`src/rtl/rf_wb_arbiter_pkg.sv`:
```
// Shared types for the register-file writeback arbiter.
//   WB_XLEN  : default datapath width of a writeback payload
//   wb_req_t : one writeback request (destination register + data)
//   REG_X0   : architectural zero register; writes to it are dropped
package rf_wb_arbiter_pkg;

  localparam int WB_XLEN = 32;

  typedef struct packed {
    logic [4:0]         rd;
    logic [WB_XLEN-1:0] data;
  } wb_req_t;

  localparam logic [4:0] REG_X0 = 5'd0;

endpackage

```
`src/rtl/rf_wb_arbiter_starve_ctr.sv`:
```
// wb_starve_ctr: saturating count of consecutive cycles the LSU lost arbitration.
// Ports:
//   aclk, areset : clock, async active-high reset
//   inc          : LSU requested and lost this cycle
//   clr          : LSU won or is not requesting (has priority over inc)
//   sat          : count has reached STARVE_LIMIT
module wb_starve_ctr #(
  parameter int STARVE_LIMIT = 4
) (
  input  logic aclk,
  input  logic areset,
  input  logic inc,
  input  logic clr,
  output logic sat
);

  localparam int CW = $clog2(STARVE_LIMIT + 1);
  localparam logic [CW-1:0] LIMIT_C = CW'(STARVE_LIMIT);

  logic [CW-1:0] count;

  always_ff @(posedge aclk or posedge areset) begin
    if (areset) begin
      count <= '0;
    end else if (clr) begin
      count <= '0;
    end else if (inc && (count != LIMIT_C)) begin
      count <= count + 1'b1;
    end
  end

  assign sat = (count == LIMIT_C);

endmodule

```
`src/rtl/rf_wb_arbiter.sv`:
```
// rf_wb_arbiter: shares the single regfile write port between the ALU and LSU
// writeback paths. ALU has fixed priority; the LSU is forced through once it has
// lost STARVE_LIMIT consecutive cycles. Writes to x0 are accepted and dropped
// without using the port. The write port outputs are registered.
// Ports:
//   aclk, areset                  : clock, async active-high reset
//   alu_valid/alu_ready/alu_rd/alu_data : ALU writeback handshake + payload
//   lsu_valid/lsu_ready/lsu_rd/lsu_data : LSU writeback handshake + payload
//   write_en, rd, rd_data         : registered regfile write port
module rf_wb_arbiter
  import rf_wb_arbiter_pkg::*;
#(
  parameter int XLEN         = WB_XLEN,
  parameter int STARVE_LIMIT = 4
) (
  input  logic            aclk,
  input  logic            areset,
  input  logic            alu_valid,
  output logic            alu_ready,
  input  logic [4:0]      alu_rd,
  input  logic [XLEN-1:0] alu_data,
  input  logic            lsu_valid,
  output logic            lsu_ready,
  input  logic [4:0]      lsu_rd,
  input  logic [XLEN-1:0] lsu_data,
  output logic            write_en,
  output logic [4:0]      rd,
  output logic [XLEN-1:0] rd_data
);

  logic alu_x0, lsu_x0;
  logic alu_req, lsu_req;
  logic grant_alu, grant_lsu;
  logic starved;
  logic [4:0]      win_rd;
  logic [XLEN-1:0] win_data;

  // x0 requests are swallowed here so they never compete for the port.
  assign alu_x0  = alu_valid && (alu_rd == REG_X0);
  assign lsu_x0  = lsu_valid && (lsu_rd == REG_X0);
  assign alu_req = alu_valid && !alu_x0;
  assign lsu_req = lsu_valid && !lsu_x0;

  always_comb begin
    grant_lsu = lsu_req && (!alu_req || starved);
    grant_alu = alu_req && !grant_lsu;
    win_rd    = alu_rd;
    win_data  = alu_data;
    if (grant_lsu) begin
      win_rd   = lsu_rd;
      win_data = lsu_data;
    end
  end

  // Readys are gated by reset so nothing handshakes while areset is high.
  assign alu_ready = !areset && (alu_x0 || grant_alu);
  assign lsu_ready = !areset && (lsu_x0 || grant_lsu);

  // An x0-only LSU request neither counts as losing nor clears the history.
  wb_starve_ctr #(
    .STARVE_LIMIT (STARVE_LIMIT)
  ) u_starve_ctr (
    .aclk   (aclk),
    .areset (areset),
    .inc    (lsu_req && !grant_lsu),
    .clr    (grant_lsu || !lsu_valid),
    .sat    (starved)
  );

  always_ff @(posedge aclk or posedge areset) begin
    if (areset) begin
      write_en <= 1'b0;
      rd       <= '0;
      rd_data  <= '0;
    end else if (grant_alu || grant_lsu) begin
      write_en <= 1'b1;
      rd       <= win_rd;
      rd_data  <= win_data;
    end else begin
      write_en <= 1'b0;
    end
  end

endmodule

```
`config.mk`:
```
export PLATFORM = asap7
export DESIGN_NAME = rf_wb_arbiter
export DESIGN_NICKNAME = d
export VERILOG_FILES = /design/src/rtl/rf_wb_arbiter_pkg.sv /design/src/rtl/rf_wb_arbiter_starve_ctr.sv /design/src/rtl/rf_wb_arbiter.sv
export SDC_FILE = /design/constraint.sdc
export NUM_CORES = 1
export LEC_CHECK = 0
export BUFFER_PORTS_ARGS = -buffer_cell BUFx2_ASAP7_75t_R
export CAP_MARGIN = 20
export CORE_MARGIN = 2
export CORE_UTILIZATION = 42
export CORNER = TC
export DETAILED_ROUTE_END_ITERATION = 10
export PLACE_DENSITY = 0.78
export SYNTH_ARGS = -nofsm -noshare
export SYNTH_HDL_FRONTEND = slang
export SYNTH_SLANG_ARGS = --single-unit
```
`constraint.sdc`:
```
# times in ps, capacitances in fF
create_clock -name aclk -period 260 [get_ports aclk]
set_clock_uncertainty 10 [all_clocks]
set_input_delay 39 -clock aclk [delete_from_list [all_inputs] [get_ports aclk]]
set_output_delay 39 -clock aclk [all_outputs]
set_load 5 [all_outputs]
```
; ---- After elaboration in Yosys (flattened, before gate mapping)
; Cells that the tools add are included.
[classes]
n_addsub = 1
eq_ne = 2
n_mux = 5
reduce_logical = 24
[op_table]
columns = cell, count
row1 = 32-bit 2-to-1 mux, 1
row2 = 1-bit logical AND, 10
row3 = 5-bit zero test, 2
row4 = 1-bit zero test, 6
row5 = 3-bit 2-to-1 mux, 2
row6 = 1-bit logical OR, 5
row7 = 5-bit 2-to-1 mux, 1
row8 = 3-bit by 1-bit adder with 3-bit output (second input constant), 1
row9 = 3-bit equality test (second input constant), 1
row10 = 3-bit inequality test (second input constant), 1
row11 = 2-bit nonzero test, 1
row12 = 1-bit 2-to-1 mux, 1
[totals]
register_bits = 41
inputBits = 78
out_inout_bits = 40
word_cells = 36

; ---- Depth between registers and ports, before layout
; Gate-level depths: netlist of run 1.
[logic_depth]
ltp_word = 12
mapped_depth = 7
mapped_depth_nobuf = 4

; ---- Cells and area by module
; From an unflattened synthesis of run 1, not the netlist that was laid out.
[unflattened]
cells_unflattened = 228
area_unflattened_um2 = 31.784
[by_module_without_submodules]
columns = mod, instances, cells_per_inst, area_per_inst_um2, seq_area_each_um2
row1 = rf_wb_arbiter, 1, 208, 29.175, 14.405
row2 = wb_starve_ctr, 1, 20, 2.610, 1.137

; ---- Least setup slack after synthesis of run 1
; OpenSTA, ideal clock, no wires.
[synth_path]
path_type = in2out
start = in areset
end = out lsu_ready
t_arrival_ps = 240.1
t_required_ps = 211.0
path_slack_ps = -29.1
cell_stages = 2
n_path_buf = 0
cell_sequence = INVx1 AND3x1
[synth_via]
elab_chain_len = 2
[synth_lines]
columns = element, line_no
row1 = from (decl), rf_wb_arbiter.sv:17  ; input logic areset,
row2 = 1-bit zero test (no line), n/a
row3 = 1-bit logical AND, rf_wb_arbiter.sv:57  ; assign lsu_ready = !areset && (lsu_x0 || grant_lsu);
row4 = to (decl), rf_wb_arbiter.sv:23  ; output logic lsu_ready,
; Every way passes these cells.

; ---- Worst setup path in the final report of run 1
[layout_path]
start = reg u_starve_ctr.count[2]
end = out lsu_ready
[layout_via]
elab_chain_len = 5
[layout_lines]
columns = element, line_no
row1 = from (decl), rf_wb_arbiter_starve_ctr.sv:20  ; logic [CW-1:0] count;
row2 = from (signal assigned), rf_wb_arbiter_starve_ctr.sv:28  ; count <= count + 1'b1;
row3 = 3-bit equality test, rf_wb_arbiter_starve_ctr.sv:32  ; assign sat = (count == LIMIT_C);
row4 = 1-bit logical OR, rf_wb_arbiter.sv:45  ; grant_lsu = lsu_req && (!alu_req || starved);
row5 = 1-bit logical AND, rf_wb_arbiter.sv:45
row6 = 1-bit logical OR, rf_wb_arbiter.sv:57
row7 = 1-bit logical AND, rf_wb_arbiter.sv:57
; Every way passes these cells.

==> results.md, run 1 <==
- Top-count cell post-synth: INVx1
- Root Buffer: BUFx2
- Hold Vio Cnt, Final: 0
- Core box area: 63.4 sq um
- Pwr Total: 430 uW
- Finished Core Util: 0.751
- N_diodes: 0
- Unrepaired setup endpoints after global routing: yes
- Largest net degree at the start of global routing: 28
- Clock Latency Late Sink: 52 ps
- WL per Instance: 2.03 microns
- Routed vias: 2909
- Crit end category: primary output
- Power Density: 9040 nW/um^2
- Worst endpoint required time: 211 ps
- Critical setup path kind: flip-flop to primary output
- Final Worst Setup Slack: -34.6 ps
- PortBufs: 117
- Post-synth top cells: 44 x INVx1, 41 x DFFASRHQNx1, 37 x AO222x2
- Final worst path period share: 1.13
- # clock sinks: 41
- Area growth, synth to finish: 69.0%
- Vias in the first global route: 2798
- Share of cells above drive strength 1: 0.656
- Least-Margin Pin Slew: 87.4 ps
- Fin. max-slew vios: 0
- Flop-to-flop setup slack: 2 ps
- Die area: 149 sq um
- Sequential area share after synthesis: 0.551
- Leak: 33.6 nW
- Share of the synthesized area in the top cell type: 0.551
- H-tree Lvls: 2
- # DRC: 0
- Cell taking the most area after synthesis: DFFASRHQNx1
- Die height: 12.2 microns
- Gate Count Post-Synth: 163
- Global-route wire length before repair: 1460 microns
- GP Congestion: 0.558
- CTS tree: built
- WL final: 958 microns
- Max IR drop VDD: 2.32 mV
- Max_cap viols: 0
- Row Count: 29
- Yosys cell types: 20
- YS warnings: 1
- Vias per cell: 6.18
- Top FF cell, synth: DFFASRHQNx1
- Synth top area cells: DFFASRHQNx1 55%, AO222x2 23%, INVx1 6.8%
- Failing checks: setup timing
- Syn avg cell area: 0.173 sq um
- Status: complete, but fails checks
- Io pins: 118
- Final TNS setup: -56.4 ps
- Seq cells post-synth: 41
- GRT overflow: 0
- Detail Route Antenna Nets: 0
- Final setup vio count: 2
- All-Layer GR Usage: 0.0761
- Crit path DAT: 246 ps
- Drt pass-1 iters: 4
- Max_slew headroom: 0.727
- Crit start category: flip-flop
- CTS max path bufs: 2
- Chip width: 12.2 microns
- Tmin final: 295 ps
- Final net count: 492
- Critical path peak fanout: 4
- Initial Util: 0.444
- Hold crit path type: input port to asynchronous set/reset pin
- Mapped Area: 28.2 sq um
- Max frequency: 3390 MHz
- FFs w/ async S/R, synth: 1.00
- DR iter-0 viols: 156
- Final HPWL DP: 706 microns
- CTS buffer count: 5
- CTS clk-pin slew, worst paths: 34 ps
per-layer routing:
| layer | global-route usage | vias to the layer above | routed length, microns |
|---|---|---|---|
| M4 | 0.0420 | 60 | 141 |
| M7 | 0 | - | 0 |
| M1 | - | 1068 | - |
| M5 | 0.0341 | 0 | 72 |
| M2 | 0.151 | 1510 | 314 |
| M6 | 0 | 0 | 0 |
| M3 | 0.146 | 271 | 428 |
registers in the layout, indices dropped and copies added (netlist names):
register,flops
u_starve_ctr.count,3
rd,5
write_en,1
rd_data,32
where the power goes:
part | switching [mW] | total, mW | internal [mW] | leakage (nW)
combinational | 0.0882 | 0.168 | 0.0794 | 25.9
sequential | 0.00576 | 0.171 | 0.165 | 7.07
clock | 0.0559 | 0.0918 | 0.0359 | 0.648
total | 0.150 | 0.430 | 0.281 | 33.6
cells by family (layout without fill, tap and decap cells):
kind of cell,count (synthesis),after routing,share of synthesized area
simple gates,19,19,0.0662
buf+inv,56,266,0.114
other cells,1,41,0.00155
flops,41,41,0.551
compound gates,46,46,0.267
cell usage in the layout (no fill, tap or decap):
master       synthesis  final
BUFx2                4    197
AO21x1               1      1
OR5x1                2      2
AOI21x1              2      2
NOR2x1               2      2
INVx1               44     42
BUFx3                3     18
AO222x2             37     37
AND4x2               2      2
AND4x1               2      2
BUFx10               0      1
INVx2                0      2
TIEHIx1              1     41
BUFx6f               5      4
OA31x2               1      1
AND3x1               4      4
AND2x4               1      1
DFFASRHQNx1         41     41
AND2x2               1      1
OR3x1                2      2
BUFx12f              0      2
NAND2x1              3      3
OA21x2               5      5
timing repair:
item | CTS | global route
hold endpoints to repair | 45 | 1
endpoints found under the setup margin | 2 | 2
resized for setup | 2 | 4
hold buffers | 76 | 1
setup buffers | 3 | 5
pin swaps | 4 | 29
through the flow:
step           instances  worst slack [ps]  cell area, sq um  hold WS, ps
6_report             471             -34.6              47.6         10.7
4_1_cts              465             -38.8              46.8         1.16
3_3_place_gp         380             -4.55              40.4         38.5
3_5_place_dp         380             -7.48              40.4         39.2
2_1_floorplan        203              1.50              30.0         31.9
5_1_grt              471             -46.7              47.6         7.60
path summary, 6_finish.rpt:
path                                            start                     to  cells past startpoint
min in group aclk                        lsu_data[28]            rd_data[28]                      3
max in group asynchronous                      areset             rd_data[9]                      5
worst min register to register            rd_data[28]            rd_data[28]                      2
worst max-delay path            u_starve_ctr.count[2]              lsu_ready                      5
worst min-delay path                           areset  u_starve_ctr.count[2]                      4
worst max register to register  u_starve_ctr.count[0]            rd_data[16]                      7
worst max-delay path, stage by stage, from the launching register on:
cell and delay, ps:
DFFASRHQNx1 77, INVx1 20, AND3x1 30, OR3x1 17
AND3x1 25, BUFx3 24
cell type report:
class	count	area, sq um
Clock buffer	6	0.569
Fill cell	306	15.8
Inverter	44	1.95
Multi-Input combinational cell	65	9.39
Sequential cell	41	15.5
Tap cell	58	1.69
Tie cell	41	1.79
Timing Repair Buffer	216	16.7
Note: power is estimated with default switching activity, not from simulation.
==> run 2: changes to the inputs <==
Settings changed: CORE_ASPECT_RATIO from default to 0.8, CORE_UTILIZATION 42 to 40, PLACE_DENSITY 0.78 to 0.75.
==> run 2 against run 1 <==
  * The flow still finishes with violations (setup timing)
  * Sequential share of layout area down 0.17 points
  * First-iteration DRC count down 21%
  * Register-to-register slack worse by 26 ps
  * Critical endpoint unchanged
  * Combinational power about the same
  * Non-clock buffer count up 2
  * Die area up 3.6%
  * Wire length up 0.10%
  * Setup slack worse by 5.9 ps
  * Cell count unchanged
  * Core utilization down 4.4 points
  * Worst hold slack worse by 1.9 ps
  * Critical path type unchanged
==> results.md, run 2 (same netlist as run 1, synthesis figures left out) <==
- N_diodes: 0 (unchanged)
- Max Used Layer: M5 (unchanged)
- Chip width: 13.4 microns (was 12.2 microns)
- # clock sinks: 41 (unchanged)
- GP Congestion: 0.559 (was 0.558)
- Reg with most FFs: rd_data (unchanged)
- Register area: 15.5 sq um (unchanged)
- Largest net degree at the start of global routing: 31 (was 28)
- Pwr Total: 455 uW (was 430 uW)
- Routed wl M4: 121 microns (was 141 microns)
- Power Density: 9500 nW/um^2 (was 9040 nW/um^2)
- Routed vias: 2851 (was 2909)
- Detail Route Antenna Nets: 0 (unchanged)
- Initial Util: 0.416 (was 0.444)
- Number of fill cells in the layout: 345 (was 306)
- Global-route wire length before repair: 1450 microns (was 1460 microns)
- M2 Routed Length: 320 microns (was 314 microns)
- Final worst path period share: 1.16 (was 1.13)
- Worst hold slack: 8.75 ps (was 10.7 ps)
- DR iter-0 viols: 123 (was 156)
- Final net count: 494 (was 492)
- Final Instance Area: 47.9 sq um (was 47.6 sq um)
- Max_slew headroom: 0.719 (was 0.727)
- Commonest non-fill, non-tap cell in the layout: BUFx2 (unchanged)
- Crit end category: primary output (unchanged)
- Multi-input gate area: 9.39 sq um (unchanged)
- Max IR drop VDD: 3.15 mV (was 2.32 mV)
- WL per Instance: 2.04 microns (was 2.03 microns)
- Critical path peak fanout: 3 (was 4)
- H-tree Lvls: 2 (unchanged)
- Core box area: 67.7 sq um (was 63.4 sq um)
- Worst path cell trace: INVx2, AND3x1, OR3x1, AND3x1, BUFx3 (was INVx1, AND3x1, OR3x1, AND3x1, BUFx3)
- CTS max path bufs: 2 (unchanged)
- Final HPWL DP: 698 microns (was 706 microns)
- Fin. max-slew vios: 0 (unchanged)
- Io pins: 118 (unchanged)
- Unrepaired setup endpoints after global routing: yes (unchanged)
- Routed wl M3: 419 microns (was 428 microns)
- WL final: 959 microns (was 958 microns)
- Final setup vio count: 39 (was 2)
- Commonest cells after routing, fill and taps aside: 197 x BUFx2, 41 x INVx1, 41 x DFFASRHQNx1, 41 x TIEHIx1, 37 x AO222x2 (was 197 x BUFx2, 42 x INVx1, 41 x DFFASRHQNx1, 41 x TIEHIx1, 37 x AO222x2)
- Drt pass-1 iters: 4 (unchanged)
- Share of cells above drive strength 1: 0.662 (was 0.656)
- CTS tree: built (unchanged)
- Most used cell, CP: AND3x1 (unchanged)
- Crit path DAT: 251 ps (was 246 ps)
- Tmin final: 300 ps (was 295 ps)
- Largest registers: rd_data: 32 flops, rd: 5 flops, u_starve_ctr.count: 3 flops (unchanged)
- Area growth, synth to finish: 69.8% (was 69.0%)
- Row Count: 27 (was 29)
- Finished Layout Cells: 471 (unchanged)
- Vias in the first global route: 2879 (was 2798)
- Area after DPL: 40.4 sq um (about the same)
- Max_cap viols: 0 (unchanged)
- Status: complete, but fails checks (unchanged)
- # DRC: 0 (unchanged)
- Failing checks: setup timing (unchanged)
- Crit start category: flip-flop (unchanged)
- Worst endpoint required time: 211 ps (about the same)
- GRT overflow: 0 (unchanged)
- Delay of the slowest critical-path stage: 79 ps (was 77 ps)
- Critical setup path kind: flip-flop to primary output (unchanged)
- Clock Latency Late Sink: 55 ps (was 52 ps)
- All-Layer GR Usage: 0.0729 (was 0.0761)
- Hold crit path type: input port to flip-flop (was input port to asynchronous set/reset pin)
- Largest register FFs: 32 (unchanged)
- Dpl cells: 376 (was 380)
- Final Worst Setup Slack: -40.5 ps (was -34.6 ps)
- Vias per cell: 6.05 (was 6.18)
- Least-Margin Pin Slew: 90.1 ps (was 87.4 ps)
- Leak: 34.1 nW (was 33.6 nW)
- Hold Vio Cnt, Final: 0 (unchanged)
- CTS buffer count: 5 (unchanged)
- CTS clk-pin slew, worst paths: 40 ps (was 34 ps)
- Crit-path slowest cell: DFFASRHQNx1 (unchanged)
- Max frequency: 3330 MHz (was 3390 MHz)
- Root Buffer: BUFx2 (unchanged)
- PortBufs: 117 (unchanged)
- Die area: 154 sq um (was 149 sq um)
- Die height: 11.5 microns (was 12.2 microns)
## run 2: final cells by class
| cell class | instances | share of cell area |
|---|---|---|
| Timing Repair Buffer | 218 | 0.350 |
| Clock inverter | 1 | 0.00183 |
| Tie cell | 41 | 0.0375 |
| Multi-Input combinational cell | 65 | 0.196 |
| Inverter | 44 | 0.0411 |
| Sequential cell | 41 | 0.325 |
| Clock buffer | 7 | 0.0161 |
| Tap cell | 54 | 0.0329 |
## run 2: worst max-delay path, delay by kind of cell, from the launching register on
kind	cells	cell delay, ps
flip-flops	1	79
AND/OR/NAND/NOR	3	73
buffers and inverters	2	42
## run 2: final timing paths
path / cells after the start / end / from / slack (ps)
hold reg to reg: 2 / rd_data[5] / rd_data[5] / 66
min in group asynchronous: 4 / rd[2] / areset / 13
setup / recovery: 5 / lsu_ready / u_starve_ctr.count[2] / -40
max in group asynchronous: 5 / write_en / areset / 139
hold / removal: 3 / u_starve_ctr.count[0] / lsu_valid / 9
setup reg to reg: 6 / rd_data[3] / u_starve_ctr.count[2] / -25
## run 2: routing by layer
metal,up-vias,track usage
M4,79,0.0412
M5,0,0.0441
M7,-,0
M6,0,0
M1,1074,-
M3,233,0.137
M2,1465,0.138
## run 2: stage by stage
stage,setup slack (ps),util,TNS [ps]
4_1_cts,-47.6,0.697,-70.9
6_report,-40.5,0.707,-777
3_5_place_dp,-4.84,0.596,-90.7
2_1_floorplan,1.50,-,0
3_3_place_gp,-2.66,0.596,-36.5
5_1_grt,-52.6,0.707,-1014
## run 2: power by group
part           switching, mW  internal, mW  total (mW)
Sequential           0.00567         0.165       0.171
Clock                 0.0629        0.0536       0.117
Combinational         0.0883        0.0792       0.168
Total                  0.157         0.298       0.455
## run 2: repair_timing
action,CTS,global route
hold buffers,77,0
setup endpoints to repair,2,27
resized for setup,2,7
setup buffers,4,4
endpoints found under the hold margin,51,0
pin swaps,4,2
cloned,0,2
==> run 3: changes to the inputs <==
--- a/constraint.sdc
+++ b/constraint.sdc
@@ -4,3 +4,3 @@
 set_input_delay 39 -clock aclk [delete_from_list [all_inputs] [get_ports aclk]]
 set_output_delay 39 -clock aclk [all_outputs]
-set_load 5 [all_outputs]
+set_load 1 [all_outputs]
==> run 3 against run 2 <==
  * The run still ends with setup timing unresolved
  * Global-route usage fell by 0.062 points
  * Critical path depth did not move
  * Cell count did not move
  * Setup slack improved by 6.1 ps
  * Core utilization barely moved
  * Sequential share of layout area barely moved
  * Power fell by 11%
  * Non-clock buffer count did not move
  * Critical path type unchanged
  * Largest cell class unchanged
  * Largest power group unchanged
==> results.md, run 3 (same netlist as run 1, synthesis figures left out) <==
- Status: complete, but fails checks (unchanged)
- Failing checks: setup timing (unchanged)
- Final net count: 494 (unchanged)
- Worst endpoint required time: 211 ps (about the same)
- Hold Path Cell Cnt: 3 (unchanged)
- Area growth, synth to finish: 69.8% (about the same)
- Least-Margin Pin Slew: 97.4 ps (was 90.1 ps)
- Critical path peak fanout: 4 (was 3)
- Fin. max-slew vios: 0 (unchanged)
- Io pins: 118 (unchanged)
- N_diodes: 0 (unchanged)
- GRT overflow: 0 (unchanged)
- Chip width: 13.4 microns (unchanged)
- CTS clk-pin slew, worst paths: 37 ps (was 40 ps)
- Crit-path slowest cell: DFFASRHQNx1 (unchanged)
- WL per Instance: 2.04 microns (unchanged)
- Routed wl M3: 416 microns (was 419 microns)
- Max IR drop VDD: 2.97 mV (was 3.15 mV)
- Routed vias: 2886 (was 2851)
- Root Buffer: BUFx2 (unchanged)
- Origin of the worst min-delay path: lsu_data[16] (was lsu_valid)
- Detail Route Antenna Nets: 0 (unchanged)
- Finished Core Util: 0.707 (about the same)
- # clock sinks: 41 (unchanged)
- Final worst path period share: 1.13 (was 1.16)
- Min-Delay Endpoint: rd_data[16] (was u_starve_ctr.count[0])
- Area after DPL: 40.4 sq um (about the same)
- Commonest cells after routing, fill and taps aside: 198 x BUFx2, 42 x INVx1, 41 x DFFASRHQNx1, 41 x TIEHIx1, 37 x AO222x2 (was 197 x BUFx2, 41 x INVx1, 41 x DFFASRHQNx1, 41 x TIEHIx1, 37 x AO222x2)
- Commonest non-fill, non-tap cell in the layout: BUFx2 (unchanged)
- Share of cells above drive strength 1: 0.659 (was 0.662)
- Initial Util: 0.416 (unchanged)
- All-Layer GR Usage: 0.0723 (was 0.0729)
- # DRC: 0 (unchanged)
- Die area: 154 sq um (unchanged)
- WL final: 959 microns (unchanged)
- Flop-to-flop setup slack: -11 ps (was -25 ps)
- Hold Vio Cnt, Final: 0 (unchanged)
- Delay of the slowest critical-path stage: 78 ps (was 79 ps)
- Core box area: 67.7 sq um (unchanged)
- CTS tree: built (unchanged)
- Clock Latency Late Sink: 53 ps (was 55 ps)
- Vias in the first global route: 2816 (was 2879)
- Vias per cell: 6.13 (was 6.05)
- Crit end category: primary output (unchanged)
- DR iter-0 viols: 108 (was 123)
- Crit start category: flip-flop (unchanged)
- PortBufs: 117 (unchanged)
- Worst path cell trace: INVx1, AND3x1, OR3x1, AND3x1, BUFx3 (was INVx2, AND3x1, OR3x1, AND3x1, BUFx3)
- CTS buffer count: 5 (unchanged)
- Global-route wire length before repair: 1450 microns (about the same)
- Largest net degree at the start of global routing: 32 (was 31)
- Crit path DAT: 245 ps (was 251 ps)
- Reg with most FFs: rd_data (unchanged)
- Final setup vio count: 39 (unchanged)
- Reg2reg end: rd_data[6] (was rd_data[3])
- Critical setup path kind: flip-flop to primary output (unchanged)
- Unrepaired setup endpoints after global routing: yes (unchanged)
- Pwr Total: 406 uW (was 455 uW)
- Most used cell, CP: AND3x1 (unchanged)
- Largest registers: rd_data: 32 flops, rd: 5 flops, u_starve_ctr.count: 3 flops (unchanged)
- Final HPWL DP: 691 microns (was 698 microns)
- Largest register FFs: 32 (unchanged)
- Max frequency: 3400 MHz (was 3330 MHz)
- Drt pass-1 iters: 4 (unchanged)
- GP Congestion: 0.567 (was 0.559)
- Die height: 11.5 microns (unchanged)
- CTS max path bufs: 2 (unchanged)
- Max_cap viols: 0 (unchanged)
- M2 Routed Length: 330 microns (was 320 microns)
- Leak: 34.1 nW (about the same)
- Tmin final: 294 ps (was 300 ps)
- Reg-to-Reg Start: u_starve_ctr.count[1] (was u_starve_ctr.count[2])
- Crit-path leading delay family: flip-flops (unchanged)
- Worst hold slack: 11.4 ps (was 8.75 ps)
- Final Worst Setup Slack: -34.4 ps (was -40.5 ps)
- DP Worst Slack: -1.33 ps (was -4.84 ps)
- Power Density: 8480 nW/um^2 (was 9500 nW/um^2)
- Hold crit path type: input port to flip-flop (unchanged)
- Worst R2R Path Depth: 6 (unchanged)
- Max_slew headroom: 0.696 (was 0.719)
- H-tree Lvls: 2 (unchanged)
- Row Count: 27 (unchanged)
- Routed wl M4: 123 microns (was 121 microns)
- Final Instance Area: 47.9 sq um (about the same)
- CP bufs+invs: 2 (unchanged)
==> run 3: cell types whose count changed in the layout (fill, tap and decap cells not counted) <==
cell,delta
BUFx10,-2
BUFx2,+1
BUFx3,-3
BUFx6f,+3
BUFx8,+1
INVx1,+1
INVx2,-1
INVx3,+1
INVx4,-1
==> run 3: worst max path at each step <==
stage                     startpoint  cells after the start           to  slack (ps)
2_1_floorplan  u_starve_ctr.count[0]                      6        rd[4]           2
3_3_place_gp               lsu_rd[0]                      6  rd_data[13]           1
3_5_place_dp               alu_rd[4]                      6  rd_data[19]          -1
4_1_cts        u_starve_ctr.count[2]                      5    lsu_ready         -38
5_1_grt        u_starve_ctr.count[2]                      5    lsu_ready         -45
6_report       u_starve_ctr.count[2]                      5    lsu_ready         -34
==> run 3: report_power, final <==
part | switching (mW) | total [mW] | internal [mW] | leakage [nW]
registers | 0.00574 | 0.171 | 0.165 | 7.07
clock network | 0.0598 | 0.0976 | 0.0378 | 0.725
logic | 0.0586 | 0.137 | 0.0788 | 26.3
==> run 3: worst min-delay path: stages <==
cell and delay, ps:
BUFx2 15, BUFx2 17, AO222x2 25
==> run 3: what timing repair did <==
item / 4_1_cts / 5_1_grt
endpoints found under the setup margin: 2 / 39
hold buffers: 77 / 0
gates cloned: 0 / 4
setup buffers: 3 / 3
gates resized for setup: 2 / 11
hold endpoints to repair: 50 / 0
pin swaps: 4 / 2
==> run 3: metrics by stage <==
step                      instances  setup TNS (ps)
after detailed placement        376           -10.6
final                           471            -366
after CTS                       464           -74.0
after global routing            471            -578
after global placement          376               0
after floorplan                 203               0
==> run 3: layer usage <==
layer	vias up	global-route usage	part of all wire
M1	1074	-	-
M2	1494	0.142	0.34
M3	249	0.134	0.43
M4	69	0.0417	0.13
M5	0	0.0405	0.093
M6	0	0	0
M7	-	0	0
==> run 3: layout make-up <==
cell class,count,area [sq um]
multi-input combinational,65,9.39
tap,54,1.57
tie,41,1.79
clock inverter,1,0.0729
clock buffer,7,0.612
sequential,41,15.5
inverter,44,1.95
fill,344,19.9
timing repair buffer,218,16.9
